$ cat src/rtl/divu_iter_pkg.sv
// Shared widths, divider state encodings and iteration count for the HI/LO datapath.
package divu_iter_pkg;

    localparam int REG_BUS  = 32;
    localparam int DREG_BUS = 64;
    localparam int DIV_ITER = 32;

    typedef enum logic [1:0] {
        DIV_IDLE = 2'd0,
        DIV_RUN  = 2'd1,
        DIV_DONE = 2'd2
    } div_state_e;

endpackage

$ cat src/rtl/divu_iter_step.sv
// One restoring-division step: shift in the next dividend bit, trial-subtract the divisor.
module divu_iter_step #(
    parameter int WIDTH = 32
) (
    input  logic [WIDTH:0]   rem_in,
    input  logic             next_bit,
    input  logic [WIDTH-1:0] divisor,
    output logic [WIDTH:0]   rem_out,
    output logic             q_bit
);

    logic [WIDTH:0] shifted;
    logic [WIDTH:0] trial;

    // Partial remainder is always < divisor, so its top bit is zero and the
    // shift fits in WIDTH+1 bits; trial bit WIDTH is the borrow.
    always_comb begin
        shifted = {rem_in[WIDTH-1:0], next_bit};
        trial   = shifted - {1'b0, divisor};
        if (!trial[WIDTH]) begin
            rem_out = trial;
            q_bit   = 1'b1;
        end else begin
            rem_out = shifted;
            q_bit   = 1'b0;
        end
    end

endmodule

$ cat src/rtl/divu_iter.sv
// Iterative unsigned divider: one quotient bit per clock, start/busy/done handshake.
module divu_iter
    import divu_iter_pkg::*;
#(
    parameter int WIDTH = DIV_ITER
) (
    input  logic             clk,
    input  logic             reset,
    input  logic             start,
    input  logic [WIDTH-1:0] dividend,
    input  logic [WIDTH-1:0] divisor,
    output logic             busy,
    output logic             done,
    output logic [WIDTH-1:0] quotient,
    output logic [WIDTH-1:0] remainder
);

    localparam int CNT_W = $clog2(WIDTH) + 1;

    div_state_e       state, state_nxt;
    logic [CNT_W-1:0] cnt;
    logic [WIDTH-1:0] dvd_sr;   // dividend bits shift out the top, quotient bits shift in the bottom
    logic [WIDTH-1:0] dvs_r;
    logic [WIDTH:0]   prem;
    logic [WIDTH:0]   prem_nxt;
    logic             q_bit;
    logic             last_step;

    divu_iter_step #(.WIDTH(WIDTH)) u_step (
        .rem_in   (prem),
        .next_bit (dvd_sr[WIDTH-1]),
        .divisor  (dvs_r),
        .rem_out  (prem_nxt),
        .q_bit    (q_bit)
    );

    assign last_step = (cnt == CNT_W'(WIDTH - 1));
    assign busy      = (state == DIV_RUN);
    assign done      = (state == DIV_DONE);

    // Next-state: accept only in IDLE, run WIDTH steps, single DONE cycle.
    always_comb begin
        state_nxt = state;
        case (state)
            DIV_IDLE: if (start) state_nxt = DIV_RUN;
            DIV_RUN:  if (last_step) state_nxt = DIV_DONE;
            DIV_DONE: state_nxt = DIV_IDLE;
            default:  state_nxt = DIV_IDLE;
        endcase
    end

    // State register.
    always_ff @(posedge clk or negedge reset) begin
        if (!reset) state <= DIV_IDLE;
        else        state <= state_nxt;
    end

    // Datapath: latch operands on accept, iterate in RUN, publish on the last step.
    always_ff @(posedge clk or negedge reset) begin
        if (!reset) begin
            cnt       <= '0;
            dvd_sr    <= '0;
            dvs_r     <= '0;
            prem      <= '0;
            quotient  <= '0;
            remainder <= '0;
        end else begin
            case (state)
                DIV_IDLE: begin
                    if (start) begin
                        dvd_sr <= dividend;
                        dvs_r  <= divisor;
                        prem   <= '0;
                        cnt    <= '0;
                    end
                end
                DIV_RUN: begin
                    dvd_sr <= {dvd_sr[WIDTH-2:0], q_bit};
                    prem   <= prem_nxt;
                    cnt    <= cnt + CNT_W'(1);
                    if (last_step) begin
                        quotient  <= {dvd_sr[WIDTH-2:0], q_bit};
                        remainder <= prem_nxt[WIDTH-1:0];
                    end
                end
                default: ;
            endcase
        end
    end

endmodule

$ cat config.mk
export PLATFORM = asap7
export DESIGN_NAME = divu_iter
export DESIGN_NICKNAME = d
export VERILOG_FILES = /design/src/rtl/divu_iter_pkg.sv /design/src/rtl/divu_iter_step.sv /design/src/rtl/divu_iter.sv
export SDC_FILE = /design/constraint.sdc
export NUM_CORES = 1
export LEC_CHECK = 0
export BUFFER_PORTS_ARGS = -buffer_cell BUFx3_ASAP7_75t_R
export CORE_MARGIN = 2.5
export CORE_UTILIZATION = 60
export CORNER = BC
export CTS_CLUSTER_DIAMETER = 30
export DETAILED_ROUTE_END_ITERATION = 8
export GPL_TIMING_DRIVEN = 0
export HOLD_SLACK_MARGIN = 6.0
export PLACE_DENSITY = 0.83
export SETUP_SLACK_MARGIN = 20.0
export SLEW_MARGIN = 10
export SYNTH_ARGS = -nofsm -noshare
export SYNTH_HDL_FRONTEND = slang
export SYNTH_SLANG_ARGS = --single-unit
export TNS_END_PERCENT = 50
$ cat constraint.sdc
# times in ps, capacitances in fF
create_clock -name clk -period 410 [get_ports clk]
set_input_delay 82 -clock clk [delete_from_list [all_inputs] [get_ports clk]]
set_output_delay 82 -clock clk [all_outputs]
set_load 1 [all_outputs]
==> results.yml, run 1 <==
clock_tree:
  cts_buffers: 17
  cts.sinks: 168
  clk_pin_slew_ps: 17
  clock_latency_ps: 66
  ctsHoldBuffers: 0
  h-tree-depth: 4
  cts_root_buffer: "BUFx4"
  cts_setup_buffers: 0
  cts_tree: "done"
  cts_resized: 0
  ctsLongestPathBuffers: 2
placed_design:
  gp_congestion: 0.566
  post-place-ws_ps: 62.9
  port-buffer-count: 132
  dp_hpwl_mm: 2.52
floorplanning:
  rows: 57
  die_w_um: 20.8
  die-area_um2: 434
  core_um2: 243
  start_util_pct: 62.1
  ios: 133
  die_h_um: 20.8
sta:
  maxSlewViolCount: 0
  fmax_mhz: 2800
  slew_headroom_pct: 56.5
  period_needed_ps: 357
  finClkSkew_ps: 6.67
  rsz0062_at_grt: "false"
  setup_ws_ps: 52.6
  tightest_slew_ps: 139
  post-route-period-util_pct: 87.2
  hold_slack_ps: 24.3
  setup_viol: 0
  timing.setup.tns_ps: 0
  finalHoldViolCount: 0
worst_setup_path:
  worstSetupStartpointType: "flop"
  cp.arrival_ps: 415
  reg2reg_slack_ps: 53
  crit_type: "flop to flop"
  cp_data_required_time_ps: 467
  crit_fanout: 7
  endpoint_kind: "flop"
yosys:
  synth_area_um2: 151
  synth_area_per_cell_um2: 0.143
  synthDistinctLibCells: 42
  synth_comb_area_leader: "compound AO/OA/AOI/OAI gates"
  synth_warnings: 1
  netlist_instances: 1052
  synth_compound_area_share_pct: 23.6
  synth_xor_area_share_pct: 8.78
  synthAdderAreaFrac_pct: 1.36
  synth-seq-cells: 168
  ys_seq_area_share_pct: 42.3
  synthSimpleGateAreaFrac_pct: 17.4
power_and_ir_drop:
  power_mw: 5.63
  leakagePower_nw: 95.9
  power_density_nw_per_um2: 31200
  peakVddDrop_v: 0.0112
cells_and_area:
  drive_gt1_share_pct: 37.5
  syn_to_final_growth_pct: 19.9
  finalNetCount: 1440
  diodes: 0
  post-route-util_pct: 74.4
status:
  status: "completed"
grt:
  grt_pass1_vias: 9885
  grt-ovfl-total: 0
  grt_max_degree: 64
  grt_pass1_wl_mm: 5.16
  gr-usage-all-layers_pct: 9.13
detailed_routing:
  postRouteAntennaNets: 0
  vias_per_cell: 7.30
  wl_mm: 3.32
  drtPass1Iterations: 4
  drt_drc_violations_left: 0
  num_vias: 10939
  wire_per_inst_um: 2.21
  drtIter0Drc: 310
job:
  maxCapViolCount: 0
hold_path:
  hold_class: "input pin to async pin"
## path summary, 6_finish.rpt
path | startpoint | to | depth (start not counted)
worst max-delay path | dvs_r[0] | prem[1] | 13
worst min-delay path | reset | dvs_r[5] | 1
worst max register to register | dvs_r[0] | prem[1] | 13
worst min register to register | cnt[3] | cnt[3] | 1
max in group asynchronous | reset | remainder[21] | 3
min in group clk | divisor[5] | dvs_r[5] | 2
## cells by family (layout without fill, tap and decap cells)
group                    Yosys count  in the layout
XOR/XNOR                          80             80
other                              1            168
AO/OA/AOI/OAI                    320            320
adder cells (fa/ha/maj)           15             15
flip-flops                       168            168
AND/OR/NAND/NOR                  293            293
buffers and inverters            175            341
## cell usage in the layout, fill, tap and decap left out, types with 27 or more instances in the layout
| master | synthesis | layout |
|---|---|---|
| OA21x2 | 61 | 61 |
| XNOR2x1 | 27 | 27 |
| NOR2x1 | 71 | 71 |
| AO32x1 | 30 | 30 |
| XNOR2x2 | 44 | 44 |
| AND2x2 | 82 | 82 |
| DFFASRHQNx1 | 168 | 168 |
| BUFx2 | 53 | 53 |
| TIEHIx1 | 1 | 168 |
| AOI21x1 | 34 | 34 |
| OA211x2 | 47 | 47 |
| INVx1 | 112 | 112 |
| AO21x1 | 99 | 99 |
| BUFx3 | 6 | 137 |
| NAND2x1 | 80 | 80 |
## area by class of cell
class	count	area, µm²
Multi-Input combinational cell	708	77.1
Clock buffer	19	3.78
Buffer	62	4.80
Tie cell	168	7.35
Inverter	113	4.96
Tap cell	114	3.32
Timing Repair Buffer	134	12.2
Sequential cell	168	63.7
Fill cell	1258	62.1
Clock inverter	13	3.43
## per-layer routing
| metal | vias to the layer above | track usage, % | routed length, µm | part of all wire, % |
|---|---|---|---|---|
| M5 | 6 | 3.62 | 197 | 5.9 |
| M4 | 139 | 3.18 | 436 | 13 |
| M2 | 6005 | 20.3 | 1110 | 34 |
| M7 | - | 0 | 0 | 0 |
| M1 | 3972 | - | - | - |
| M3 | 817 | 17.7 | 1570 | 47 |
| M6 | 0 | 0 | 1 | 0.030 |
## worst max-delay path: stages, from the launching register on
cell and delay, ps:
DFFASRHQNx1 48, INVx1 13, AND2x2 18, FAx1 19, MAJx2 26, OA211x2 24, OR2x2 20, AO221x1 23
BUFx6f 16, NAND2x1 14, AOI211x1 52, AND2x2 32, AO21x1 18, AO32x1 24
## synth_stat cells
master	number	area [µm²]
AND2x2	82	7.17
AND3x1	16	1.40
AND4x1	8	0.816
AND5x1	1	0.117
AO211x2	2	0.467
AO21x1	99	8.66
AO221x1	10	1.46
AO22x1	7	0.919
AO31x2	2	0.467
AO32x1	30	3.50
AO32x2	3	0.394
AOI211x1	1	0.175
AOI21x1	34	3.97
AOI221x1	1	0.204
BUFx2	53	3.86
BUFx3	6	0.525
BUFx4f	1	0.117
BUFx6f	2	0.292
DFFASRHQNx1	168	63.7
FAx1	1	0.204
INVx1	112	4.90
INVx2	1	0.0583
MAJx2	14	1.84
NAND2x1	80	7.00
NAND3x1	1	0.160
NOR2x1	71	6.21
NOR3x1	5	0.802
OA211x2	47	5.48
OA21x2	61	6.23
OA221x2	1	0.233
OA222x2	2	0.350
OA22x2	1	0.146
OA31x2	7	1.53
OAI21x1	11	1.28
OAI22x1	1	0.146
OR2x2	16	1.40
OR3x1	12	1.05
OR4x1	1	0.102
TIEHIx1	1	0.0437
XNOR2x1	27	4.72
XNOR2x2	44	7.06
XOR2x2	9	1.44
## power breakdown
group / switching (mW) / total (mW) / internal (mW)
Combinational: 1.61 / 3.64 / 2.03
Clock: 0.291 / 0.581 / 0.290
Sequential: 0.310 / 1.41 / 1.10
Total: 2.21 / 5.63 / 3.42
## registers in the layout, indices dropped and copies added (netlist names)
name / cells
cnt: 6
dvd_sr: 32
dvs_r: 32
prem: 32
quotient: 32
remainder: 32
state: 2
## stage by stage
step	area [µm²]	instances
final	181	1499
after global placement	173	1465
after detailed placement	173	1467
after floorplan	158	1219
after CTS	181	1499
after global routing	181	1499
(Power assumes the default switching activity.)
==> run 2: changes to the inputs <==
RECOVER_POWER = 25   (was unset)
==> run 2 against run 1 <==
Effect of this change:
- maximum frequency stayed put
- register-to-register slack barely moved
- combinational power about the same
- global-route usage is the same
- critical endpoint unchanged
- sequential power barely moved
- highest routed layer unchanged
- hold slack better by 1.3 ps
- sequential share of layout area rose by 0.054 points
- power about the same
==> results.yml, run 2 (synthesized netlist as in run 1, its figures left out) <==
sta:
  setup_ws_ps: 52.6
  slew_headroom_pct: 36.5
  rsz0062_at_grt: "false"
  hold_slack_ps: 25.6
  fmax_mhz: 2800
  maxSlewViolCount: 0
  tightest_slew_ps: 203
  timing.setup.tns_ps: 0
  finClkSkew_ps: 6.94
  period_needed_ps: 357
  post-route-period-util_pct: 87.2
  finalHoldViolCount: 0
  setup_viol: 0
placed_design:
  gp_congestion: 0.566
  port-buffer-count: 132
  dp_hpwl_mm: 2.52
  post-place-ws_ps: 62.9
  placed_cell_area_um2: 173
  dp.cells: 1467
detailed_routing:
  wl_mm: 3.32
  route.m3.wl_mm: 1.57
  m2_length_mm: 1.11
  drt_drc_violations_left: 0
  wl_m4_um: 436
  postRouteAntennaNets: 0
  wire_per_inst_um: 2.21
  vias_per_cell: 7.30
  num_vias: 10941
  drtPass1Iterations: 4
  drtIter0Drc: 313
worst_setup_path:
  worstSetupStartpointType: "flop"
  cp-startpoint: "dvs_r[0]"
  slowest_stage: "AOI211x1"
  max_stage_delay_ps: 52
  cp_data_required_time_ps: 467
  path_cells: "INVx1 -> AND2x2 -> FAx1 -> MAJx2 -> OA211x2 -> OR2x2 -> AO221x1 -> BUFx6f -> NAND2x1 -> AOI211x1 -> AND2x2 -> AO21x1 -> AO32x1"
  crit_fanout: 7
  rr_startpoint: "dvs_r[0]"
  endpoint_kind: "flop"
  cp_common_cell: "AND2x2"
  cp.arrival_ps: 415
  crit_type: "flop to flop"
cells_and_area:
  diodes: 0
  post-route-util_pct: 74.3
  fin_cells: 1499
  drive_gt1_share_pct: 37.5
  stdcell_area_um2: 180
  syn_to_final_growth_pct: 19.8
  final_cell_mix: "DFFASRHQNx1 (168), TIEHIx1 (168), BUFx3 (137), INVx1 (112), AO21x1 (99)"
  finalNetCount: 1440
floorplanning:
  ios: 133
  start_util_pct: 62.1
  die_w_um: 20.8
  rows: 57
  die_h_um: 20.8
  die-area_um2: 434
  core_um2: 243
hold_path:
  hold_class: "input pin to flop"
  min_from: "divisor[5]"
clock_tree:
  h-tree-depth: 4
  cts.sinks: 168
  ctsHoldBuffers: 0
  cts_resized: 0
  ctsLongestPathBuffers: 2
  cts_buffers: 17
  clk_pin_slew_ps: 18
  cts_tree: "done"
  cts_root_buffer: "BUFx4"
  clock_latency_ps: 66
  cts_setup_buffers: 0
power_and_ir_drop:
  power_mw: 5.63
  power_density_nw_per_um2: 31200
  leakagePower_nw: 95.6
  peakVddDrop_v: 0.0112
grt:
  grt_max_degree: 64
  grt_pass1_wl_mm: 5.16
  grt-ovfl-total: 0
  gr-usage-all-layers_pct: 9.13
  grt_pass1_vias: 9885
job:
  maxCapViolCount: 0
status:
  status: "completed"
-- run 2: critical path, delay by kind of cell, from the launching register on --
family / cells / cell delay (ps)
adder cells (fa/ha/maj): 2 / 46
AND/OR/NAND/NOR: 4 / 85
AO/OA/AOI/OAI: 5 / 140
flip-flops: 1 / 48
buffers and inverters: 2 / 28
-- run 2: power by group --
part           switching [mW]  total, mW  internal, mW  leakage (nW)
Sequential              0.310       1.41          1.10          19.4
Combinational            1.61       3.64          2.03          71.2
Clock                   0.291      0.581         0.290          4.99
Total                    2.21       5.63          3.42          95.6
-- run 2: path summary, 6_finish.rpt --
kind | cells after the start | endpoint | slack (ps)
worst min-delay path | 2 | dvs_r[5] | 26
worst max-delay path | 13 | prem[1] | 53
max in group asynchronous | 3 | remainder[21] | 162
worst min register to register | 1 | cnt[3] | 41
worst max register to register | 13 | prem[1] | 53
min in group asynchronous | 1 | dvs_r[5] | 38
-- run 2: cell type report --
cell class                 instances  area (µm²)
multi-input combinational        708        77.1
clock buffer                      19        3.78
sequential                       168        63.7
buffer                            62        4.80
inverter                         113        4.96
fill                            1260        62.3
tap                              114        3.32
tie                              168        7.35
timing repair buffer             134        11.9
clock inverter                    13        3.43
-- run 2: metal layers --
metal | part of all wire (%) | vias to the layer above | track usage [%]
M7 | 0 | - | 0
M6 | 0.030 | 0 | 0
M5 | 5.9 | 6 | 3.62
M4 | 13 | 139 | 3.18
M3 | 47 | 815 | 17.7
M2 | 34 | 6009 | 20.3
M1 | - | 3972 | -
==> run 3: changes to the inputs <==
BUFFER_PORTS_ARGS = unset   (was -buffer_cell BUFx3_ASAP7_75t_R)
DONT_BUFFER_PORTS = 1   (was unset)
GPL_TIMING_DRIVEN = unset   (was 0)
PLACE_DENSITY = 0.78   (was 0.83)
==> run 3 against run 2 <==
Effect of this change:
- the flow now finishes with violations (max-capacitance violations, max-slew violations)
- sequential share of layout area up 3.3 points
- wire length shrank 7.7%
- sequential cell count stayed put
- first-iteration DRC count grew 30%
- largest cell class unchanged
- clock-buffer cell count shrank 2
- utilization shrank 6.3 points
- maximum frequency shrank 4.3%
- non-clock buffer count decreased by 181
- worst setup slack got worse by 16 ps
==> results.yml, run 3 (synthesized netlist as in run 1, its figures left out) <==
status:
  status: "finished, violations left"
  violations: "max-capacitance violations, max-slew violations"
floorplanning:
  ios: 133
  core_um2: 243
  die_h_um: 20.8
  die-area_um2: 434
  start_util_pct: 62.1
  rows: 57
  die_w_um: 20.8
clock_tree:
  cts_setup_buffers: 0
  cts_tree: "done"
  clk_pin_slew_ps: 16
  ctsLongestPathBuffers: 2
  h-tree-depth: 4
  clock_latency_ps: 65
  cts_buffers: 17
  cts.sinks: 168
  cts_resized: 0
  ctsHoldBuffers: 2
  cts_root_buffer: "BUFx4"
sta:
  maxSlewViolCount: 149
  fmax_mhz: 2680
  slew_headroom_pct: -73.4
  post-route-period-util_pct: 91.1
  finClkSkew_ps: 5.55
  setup_viol: 0
  tightest_slew_ps: 555
  setup_ws_ps: 36.4
  period_needed_ps: 374
  timing.setup.tns_ps: 0
  rsz0062_at_grt: "false"
  finalHoldViolCount: 0
placed_design:
  dp_hpwl_mm: 2.22
  post-place-ws_ps: 43.0
  gp_congestion: 0.577
  port-buffer-count: 0
grt:
  grt_pass1_wl_mm: 4.70
  gr-usage-all-layers_pct: 8.27
  grt_max_degree: 162
  grt_pass1_vias: 8848
  grt-ovfl-total: 0
cells_and_area:
  diodes: 0
  fillCellCount: 1297
  syn_to_final_growth_pct: 9.66
  drive_gt1_share_pct: 28.4
  finalNetCount: 1259
  final_cell_mix: "DFFASRHQNx1 (168), TIEHIx1 (168), INVx1 (111), AO21x1 (99), AND2x2 (82)"
job:
  maxCapViolCount: 1
worst_setup_path:
  reg2reg_slack_ps: 36
  worstSetupStartpointType: "flop"
  crit_fanout: 26
  crit_type: "flop to flop"
  crit_family: "compound AO/OA/AOI/OAI gates"
  endpoint_kind: "flop"
  crit_buf_inv: 1
  path_cells: "INVx1 -> AND2x2 -> FAx1 -> MAJx2 -> OA211x2 -> OR2x2 -> AO221x1 -> NAND2x1 -> AO211x2 -> AND5x1 -> XNOR2x2 -> AO32x1"
  rr_startpoint: "dvs_r[0]"
  r2r_end: "prem[24]"
  max_stage_delay_ps: 54
  reg2regPathDepth: 12
  cp_data_required_time_ps: 459
  slowest_stage: "AO211x2"
  cp.arrival_ps: 422
hold_path:
  hold_class: "input pin to async pin"
detailed_routing:
  wire_per_inst_um: 2.32
  num_vias: 9914
  m2_length_mm: 1.09
  vias_per_cell: 7.52
  route.m3.wl_mm: 1.43
  wl_mm: 3.06
  drtIter0Drc: 408
  drtPass1Iterations: 4
  wl_m4_um: 374
  drt_drc_violations_left: 0
  postRouteAntennaNets: 0
run 3: cell types whose count changed in the layout (fill, tap and decap cells not counted), sizes merged:
cell | previous run | this run
BUF | 215 | 32
CKINVDC | 9 | 10
INV | 117 | 118
run 3: worst max path at each step:
| stage | from | to | slack (ps) | depth (start not counted) |
|---|---|---|---|---|
| 2_1_floorplan | dvs_r[0] | prem[14] | 85 | 14 |
| 4_1_cts | dvs_r[0] | prem[24] | 38 | 12 |
| 3_3_place_gp | dvs_r[0] | prem[24] | 47 | 12 |
| 5_1_grt | dvs_r[0] | prem[24] | 24 | 12 |
| 3_5_place_dp | dvs_r[0] | prem[24] | 43 | 12 |
| 6_report | dvs_r[0] | prem[24] | 36 | 12 |
run 3: stage by stage:
| step | utilization [%] | std cells | hold slack, ps | area, µm² |
|---|---|---|---|---|
| after floorplan | - | 1219 | 39.0 | 158 |
| after global placement | 64.9 | 1282 | 40.8 | 158 |
| after detailed placement | 64.9 | 1282 | 40.9 | 158 |
| after CTS | 68.0 | 1316 | 6.50 | 165 |
| after global routing | 68.0 | 1318 | 10.9 | 165 |
| final | 68.0 | 1318 | 13.5 | 165 |
run 3: per-layer routing:
metal	global-route usage, %	part of all wire, %	vias up
M1	-	-	3616
M5	3.22	5.5	0
M7	0	0	-
M2	18.8	36	5518
M6	0	0	0
M4	3.15	12	122
M3	15.6	47	658
run 3: layout make-up:
type	count	area, µm²	area share (%)
multi-input cells	708	77.2	46.7
flip-flops and latches	168	63.7	38.6
tie cells	168	7.35	4.45
inverters	113	4.99	3.02
clock inverters	15	3.88	2.35
clock buffers	17	3.37	2.04
well taps	114	3.32	2.01
repair buffers	15	1.37	0.830
Power of run 3 is left out: the tool's default activity adds up to more than one toggle a clock period on the data nets, which glitch-free logic cannot reach.
